==> src/rtl/banked_reg_file.sv <==
// banked_reg_file: ARM7TDMI-style register file.
// Provides mode-banked R8-R14, a CPSR and per-mode SPSRs, and an
// auto-incrementing PC (R15). Exception entry and exception return each
// complete in a single clock edge. Three combinational read ports can
// optionally forward same-cycle write data.
module banked_reg_file #(
    parameter int          DATA_W     = 32,
    parameter int          PC_STEP    = 4,
    parameter logic [4:0]  RESET_MODE = 5'b10011,
    parameter bit          BYPASS     = 1'b1
) (
    input  logic              clock,
    input  logic              reset,
    input  logic [3:0]        rd_addr_a,
    input  logic [3:0]        rd_addr_b,
    input  logic [3:0]        rd_addr_c,
    output logic [DATA_W-1:0] rd_data_a,
    output logic [DATA_W-1:0] rd_data_b,
    output logic [DATA_W-1:0] rd_data_c,
    input  logic              wr_en,
    input  logic [3:0]        wr_addr,
    input  logic [DATA_W-1:0] wr_data,
    input  logic              pc_inc,
    input  logic              flag_we,
    input  logic [3:0]        flags_in,
    input  logic              cpsr_we,
    input  logic [DATA_W-1:0] cpsr_in,
    input  logic              exc_req,
    input  logic [4:0]        exc_mode,
    input  logic [DATA_W-1:0] exc_lr,
    input  logic [DATA_W-1:0] exc_vector,
    input  logic              exc_ret,
    output logic [DATA_W-1:0] cpsr_out,
    output logic [DATA_W-1:0] spsr_out,
    output logic [DATA_W-1:0] pc_out,
    output logic              mode_err
);

    localparam logic [4:0] MODE_USR = 5'b10000;
    localparam logic [4:0] MODE_FIQ = 5'b10001;
    localparam logic [4:0] MODE_IRQ = 5'b10010;
    localparam logic [4:0] MODE_SVC = 5'b10011;
    localparam logic [4:0] MODE_ABT = 5'b10111;
    localparam logic [4:0] MODE_UND = 5'b11011;
    localparam logic [4:0] MODE_SYS = 5'b11111;

    // Only N,Z,C,V (31:28) and I,F,T,mode (7:0) exist; other bits read as 0.
    localparam logic [DATA_W-1:0] PSR_MASK  = DATA_W'(32'hF000_00FF);
    localparam logic [DATA_W-1:0] CPSR_RST  = DATA_W'({24'h0, 3'b110, RESET_MODE});
    localparam logic [DATA_W-1:0] PC_INCR   = DATA_W'(PC_STEP);

    // Register bank selector. USR and SYS share one bank; illegal codes
    // never reach the CPSR, so mapping them to USR is only a safe default.
    typedef enum logic [2:0] {
        BANK_USR = 3'd0,
        BANK_FIQ = 3'd1,
        BANK_IRQ = 3'd2,
        BANK_SVC = 3'd3,
        BANK_ABT = 3'd4,
        BANK_UND = 3'd5
    } bank_e;

    function automatic bank_e mode_to_bank(input logic [4:0] m);
        case (m)
            MODE_FIQ: return BANK_FIQ;
            MODE_IRQ: return BANK_IRQ;
            MODE_SVC: return BANK_SVC;
            MODE_ABT: return BANK_ABT;
            MODE_UND: return BANK_UND;
            default:  return BANK_USR;
        endcase
    endfunction

    function automatic logic mode_legal(input logic [4:0] m);
        case (m)
            MODE_USR, MODE_FIQ, MODE_IRQ, MODE_SVC,
            MODE_ABT, MODE_UND, MODE_SYS: return 1'b1;
            default:                      return 1'b0;
        endcase
    endfunction

    // Architectural state.
    logic [DATA_W-1:0] gpr_q     [8];   // R0-R7, shared by all modes
    logic [DATA_W-1:0] usr_hi_q  [5];   // R8-R12, all modes except FIQ
    logic [DATA_W-1:0] fiq_hi_q  [5];   // R8-R12, FIQ copy
    logic [DATA_W-1:0] r13_q     [6];   // indexed by bank_e
    logic [DATA_W-1:0] r14_q     [6];   // indexed by bank_e
    logic [DATA_W-1:0] spsr_q    [6];   // USR entry is never written, stays 0
    logic [DATA_W-1:0] cpsr_q, cpsr_d;
    logic [DATA_W-1:0] pc_q,   pc_d;
    logic              mode_err_q, mode_err_d;

    // Per-edge control decisions.
    logic  wr_commit;   // the register write strobe takes effect this edge
    logic  exc_take;    // exception entry takes effect this edge
    logic  pc_free;     // normal PC sources (write R15 / pc_inc) are allowed
    bank_e cur_bank;
    bank_e exc_bank;
    logic [4:0]        cur_mode;
    logic [DATA_W-1:0] spsr_cur;
    logic [2:0]        wr_hi;

    assign cur_mode = cpsr_q[4:0];
    assign cur_bank = mode_to_bank(cur_mode);
    assign exc_bank = mode_to_bank(exc_mode);
    assign spsr_cur = spsr_q[cur_bank];
    assign wr_hi    = 3'(wr_addr - 4'd8);

    // Next-state for CPSR, PC and mode_err, with the exception / return /
    // MSR / flag priority chain resolved here.
    always_comb begin
        // NOTE: every signal driven here gets a default first, so no path
        // leaves one unassigned and no latch is inferred.
        cpsr_d     = cpsr_q;
        pc_d       = pc_q;
        mode_err_d = 1'b0;
        wr_commit  = 1'b0;
        exc_take   = 1'b0;
        pc_free    = 1'b0;

        if (exc_req) begin
            if (mode_legal(exc_mode) && exc_mode != MODE_USR && exc_mode != MODE_SYS) begin
                exc_take      = 1'b1;
                cpsr_d[4:0]   = exc_mode;
                cpsr_d[5]     = 1'b0;
                cpsr_d[7]     = 1'b1;
                if (exc_mode == MODE_FIQ) begin
                    cpsr_d[6] = 1'b1;
                end
                pc_d          = exc_vector;
            end else begin
                mode_err_d = 1'b1;
            end
        end else if (exc_ret) begin
            // Returning needs an SPSR, so USR/SYS cannot return. An SPSR that
            // was never loaded (still 0 after reset) holds no legal mode and
            // is refused the same way rather than corrupting the CPSR.
            if (cur_bank != BANK_USR && mode_legal(spsr_cur[4:0])) begin
                cpsr_d    = spsr_cur;
                wr_commit = wr_en;
                pc_free   = 1'b1;
            end else begin
                mode_err_d = 1'b1;
            end
        end else begin
            wr_commit = wr_en;
            pc_free   = 1'b1;
            if (cpsr_we) begin
                if (cur_mode == MODE_USR) begin
                    cpsr_d[31:28] = cpsr_in[31:28];
                end else if (mode_legal(cpsr_in[4:0])) begin
                    cpsr_d = cpsr_in & PSR_MASK;
                end else begin
                    mode_err_d = 1'b1;
                end
            end else if (flag_we) begin
                cpsr_d[31:28] = flags_in;
            end
        end

        if (pc_free) begin
            if (wr_commit && wr_addr == 4'd15) begin
                pc_d = wr_data;
            end else if (pc_inc) begin
                pc_d = pc_q + PC_INCR;
            end
        end
    end

    // Combinational read ports resolved through the current mode.
    logic [3:0]        rd_addr [3];
    logic [DATA_W-1:0] rd_val  [3];

    assign rd_addr[0] = rd_addr_a;
    assign rd_addr[1] = rd_addr_b;
    assign rd_addr[2] = rd_addr_c;

    // Read mux: R15 shows the PC, then same-cycle forwarding, then storage.
    always_comb begin
        for (int p = 0; p < 3; p++) begin
            rd_val[p] = '0;
            if (rd_addr[p] == 4'd15) begin
                rd_val[p] = pc_q;
            end else if (BYPASS && wr_commit && wr_addr == rd_addr[p]) begin
                rd_val[p] = wr_data;
            end else if (rd_addr[p] < 4'd8) begin
                rd_val[p] = gpr_q[rd_addr[p][2:0]];
            end else if (rd_addr[p] < 4'd13) begin
                if (cur_bank == BANK_FIQ) begin
                    rd_val[p] = fiq_hi_q[3'(rd_addr[p] - 4'd8)];
                end else begin
                    rd_val[p] = usr_hi_q[3'(rd_addr[p] - 4'd8)];
                end
            end else if (rd_addr[p] == 4'd13) begin
                rd_val[p] = r13_q[cur_bank];
            end else begin
                rd_val[p] = r14_q[cur_bank];
            end
        end
    end

    assign rd_data_a = rd_val[0];
    assign rd_data_b = rd_val[1];
    assign rd_data_c = rd_val[2];

    // State registers: synchronous reset, then PSR/PC update and banked writes.
    always_ff @(posedge clock) begin
        // NOTE: all state uses non-blocking assignments so every register
        // samples pre-edge values, whatever the statement order.
        if (reset) begin
            // NOTE: the register arrays are flops, not RAM macros, and must
            // read 0 after reset, so they are cleared explicitly.
            for (int i = 0; i < 8; i++) gpr_q[i] <= '0;
            for (int i = 0; i < 5; i++) begin
                usr_hi_q[i] <= '0;
                fiq_hi_q[i] <= '0;
            end
            for (int i = 0; i < 6; i++) begin
                r13_q[i]  <= '0;
                r14_q[i]  <= '0;
                spsr_q[i] <= '0;
            end
            cpsr_q     <= CPSR_RST;
            pc_q       <= '0;
            mode_err_q <= 1'b0;
        end else begin
            cpsr_q     <= cpsr_d;
            pc_q       <= pc_d;
            mode_err_q <= mode_err_d;

            if (exc_take) begin
                spsr_q[exc_bank] <= cpsr_q;
                r14_q[exc_bank]  <= exc_lr;
            end

            if (wr_commit) begin
                if (wr_addr < 4'd8) begin
                    gpr_q[wr_addr[2:0]] <= wr_data;
                end else if (wr_addr < 4'd13) begin
                    if (cur_bank == BANK_FIQ) begin
                        fiq_hi_q[wr_hi] <= wr_data;
                    end else begin
                        usr_hi_q[wr_hi] <= wr_data;
                    end
                end else if (wr_addr == 4'd13) begin
                    r13_q[cur_bank] <= wr_data;
                end else if (wr_addr == 4'd14) begin
                    r14_q[cur_bank] <= wr_data;
                end
            end
        end
    end

    assign cpsr_out = cpsr_q;
    assign spsr_out = spsr_cur;
    assign pc_out   = pc_q;
    assign mode_err = mode_err_q;

endmodule

==> config.mk <==
export PLATFORM = ihp-sg13g2
export DESIGN_NAME = banked_reg_file
export DESIGN_NICKNAME = d
export VERILOG_FILES = /design/src/rtl/banked_reg_file.sv
export SDC_FILE = /design/constraint.sdc
export NUM_CORES = 2
export LEC_CHECK = 0
export BUFFER_PORTS_ARGS = -buffer_cell sg13g2_buf_2
export CORE_UTILIZATION = 55
export DETAILED_ROUTE_END_ITERATION = 10
export GPL_TIMING_DRIVEN = 0
export HOLD_SLACK_MARGIN = 0.15
export PLACE_DENSITY = 0.82
export SLEW_MARGIN = 20
export SYNTH_ARGS = -nofsm -noshare
export SYNTH_HDL_FRONTEND = slang
export SYNTH_SLANG_ARGS = --single-unit
==> constraint.sdc <==
create_clock -name clock -period 5.6 [get_ports clock]
set_input_delay 1.68 -clock clock [delete_from_list [all_inputs] [get_ports clock]]
set_output_delay 1.68 -clock clock [all_outputs]
set_load 0.01 [all_outputs]
==> flow_metrics.tcl <==
set metrics [dict create \
    status "complete, but fails checks" \
    violations "max-fanout violations, negative setup slack" \
    wl_per_cell_um 54.4 \
    power_density_mw_per_mm2 138 \
    synth_area_leader_cell "dfrbpq_1" \
    yosysMostFrequentCell "dfrbpq_1" \
    finalPower_mw 22.3 \
    hold-worst-slack_ns 0.296 \
    core_region_area_mm2 0.243 \
    pwr-share-seq 0.519 \
    dr.pass1.iters 11 \
    end_kind "output pin" \
    dp_hpwl_um 448000 \
    finalSetupTns_ns -6.19 \
    crit_fanout 8 \
    syn_area_mm2 0.134 \
    period_needed_ns 5.84 \
    grt_max_degree 17 \
    ctsHtreeMaxLevel 5 \
    synthCells 7826 \
    hold_violations 0 \
    synth.ff_latch_count 1185 \
    rows 130 \
    routed_via_density 7.83 \
    worstSetupPathType "primary input to output pin" \
    cts_tree "built" \
    routabilityCongestion 0.890 \
    p_int_mw 17.8 \
    clockRootBuffer "buf_16" \
    port_buffers 277 \
    dieArea_mm2 0.280 \
    p_leak_nw 6200 \
    synth_flop_cell "dfrbpq_1" \
    cp_common_cell "buf_2" \
    stdcell_count 10200 \
    die_h_um 529 \
    setup_ws_ns -0.245 \
    start_kind "primary input" \
    clk_pin_slew_worst_paths_ns 0.02 \
    synth_common_cells "dfrbpq_1, mux2_1, nand2_1" \
    max_stage_delay_ns 0.42 \
    worst_ir_drop_vdd_mv 6.16 \
    drive_gt1_frac 0.107 \
    ios 354 \
    drv_slew 0 \
    slew_headroom 0.711 \
    required_ns 3.92 \
    start_util 0.554 \
    p_comb_frac 0.110 \
    grtUsageTotal 0.243 \
    clock-sinks 1185 \
    synth_cell_types 38 \
    min-delay-path-class "flop to flop" \
    critical_path_arrival_ns 4.16 \
    drv_fanout 2 \
    ant_nets 0 \
    setup_viol 62 \
    power_frac_clock 0.371 \
    nNetsFinal 10300 \
    clk_latency_ns 0.48 \
    netlist.area_leader.share 0.432 \
    antenna_found_initial 3 \
    seq_area_frac_synth 0.432 \
    maxCapViolations 0 \
    netSwitchingFraction 0.200 \
    overflow 0 \
    final_util 0.666 \
    numCtsBuffers 198 \
    hold_buffers 0 \
    post-route-period-util 1.04 \
    area_growth_pct 20.2 \
    grt_pass1_vias 71400 \
    wl_um 554000 \
    path_cells "buf_2 > buf_2 > buf_4 > buf_2 > buf_4 > nor3_1 > buf_1 > buf_1 > a22oi_1 > nand3_1 > a221oi_1 > a21oi_1 > buf_2" \
    fin_skew_ns 0.0490 \
    die_w_um 529 \
    detail_route.iter0.violations 13300 \
    postSynthAreaPerCell_um2 17.2 \
    grt_pass1_wl_um 722000 \
    post-place-cells 9958 \
    tightest_slew_ns 0.726 \
    switchingPower_mw 4.46 \
    drc 0 \
    critPathSlowestCell "a221oi_1" \
    tap_cells 0 \
    yosys_warnings 9 \
    max_freq_mhz 171 \
    synth_area_leaders "dfrbpq_1, mux2_1, mux4_1, o21ai_1, nand2_1" \
    clockBufferDepth 4 \
    vias 79700 \
]
[path summary, 6_finish.rpt]
path                              startpoint  slack [ns]       endpoint  depth (start not counted)
worst max-delay path            rd_addr_b[1]       -0.24  rd_data_b[19]                         13
worst min-delay path            r13_q[3][24]        0.30   r13_q[3][24]                          2
worst max register to register   cpsr_out[4]        1.87   gpr_q[7][11]                         19
worst min register to register  r13_q[3][24]        0.30   r13_q[3][24]                          2
[per-stage QoR]
stage          cell area, um^2  setup WS [ns]
6_report                162000         -0.245
5_1_grt                 162000       -0.00915
4_1_cts                 161000       0.000273
3_5_place_dp            150000          -1.31
3_3_place_gp            146000         -0.788
2_1_floorplan           143000          0.738
[cell families after synthesis]
logic type / share of synthesized area
multiplexers: 0.220
other: 0.0000540
AND/OR/NAND/NOR: 0.145
flip-flops: 0.432
buffers and inverters: 0.0862
AO/OA/AOI/OAI: 0.114
XOR/XNOR: 0.00389
[layout make-up]
type / instances / area, um^2
clock inverter: 5 / 30.8
sequential: 1185 / 58100
inverter: 187 / 1030
buffer: 1190 / 10800
timing repair buffer: 958 / 8670
multi-input combinational: 5261 / 65000
fill: 11100 / 81100
antenna: 2 / 10.9
clock buffer: 209 / 9480
tie: 1185 / 8600
[power by group through the flow]
stage,Sequential [mW],Combinational (mW),Clock [mW]
after floorplan,11.6,1.21,0
after detailed placement,11.6,2.22,0
after CTS,11.6,2.26,8.14
after global placement,11.6,2.03,0
final,11.6,2.45,8.27
after global routing,11.5,2.42,8.47
[cell usage in the layout (no fill, tap or decap), drive strengths merged, types with 23 or more instances in the layout]
cell	n
buf	2357
dfrbpq	1185
tiehi	1185
mux2	1071
nand2	944
o21ai	862
nor2b	548
a21oi	272
mux4	265
nand3	255
nor2	254
a22oi	217
inv	192
a221oi	114
and2	104
a21o	76
nor3	73
nand2b	70
xnor2	23
[routing by layer]
| layer | GRT usage | part of all wire | wire length, um |
|---|---|---|---|
| Metal5 | 0.0441 | 0.077 | 42800 |
| Metal2 | 0.474 | 0.35 | 191000 |
| Metal4 | 0.106 | 0.19 | 105000 |
| Metal3 | 0.364 | 0.39 | 215000 |
[worst max-delay path, delay by kind of cell]
family	cells	cell delay [ns]
buffers and inverters	8	1.43
AO/OA/AOI/OAI	3	0.72
AND/OR/NAND/NOR	2	0.30
[what timing repair did]
action / CTS / global route
resized for setup: 293 / 116
setup buffers: 6 / 3
endpoints found under the hold margin: 0 / 0
endpoints found under the setup margin: 98 / 80
pin swaps: 38 / 34
[flip-flops by register name (all words and copies together), names as in the netlist]
signal and cells:
gpr_q 256, r13_q 192, r14_q 192, fiq_hi_q 160, spsr_q 160, usr_hi_q 160, cpsr_out 32, pc_out 32
mode_err 1
(Power assumes the default switching activity.)
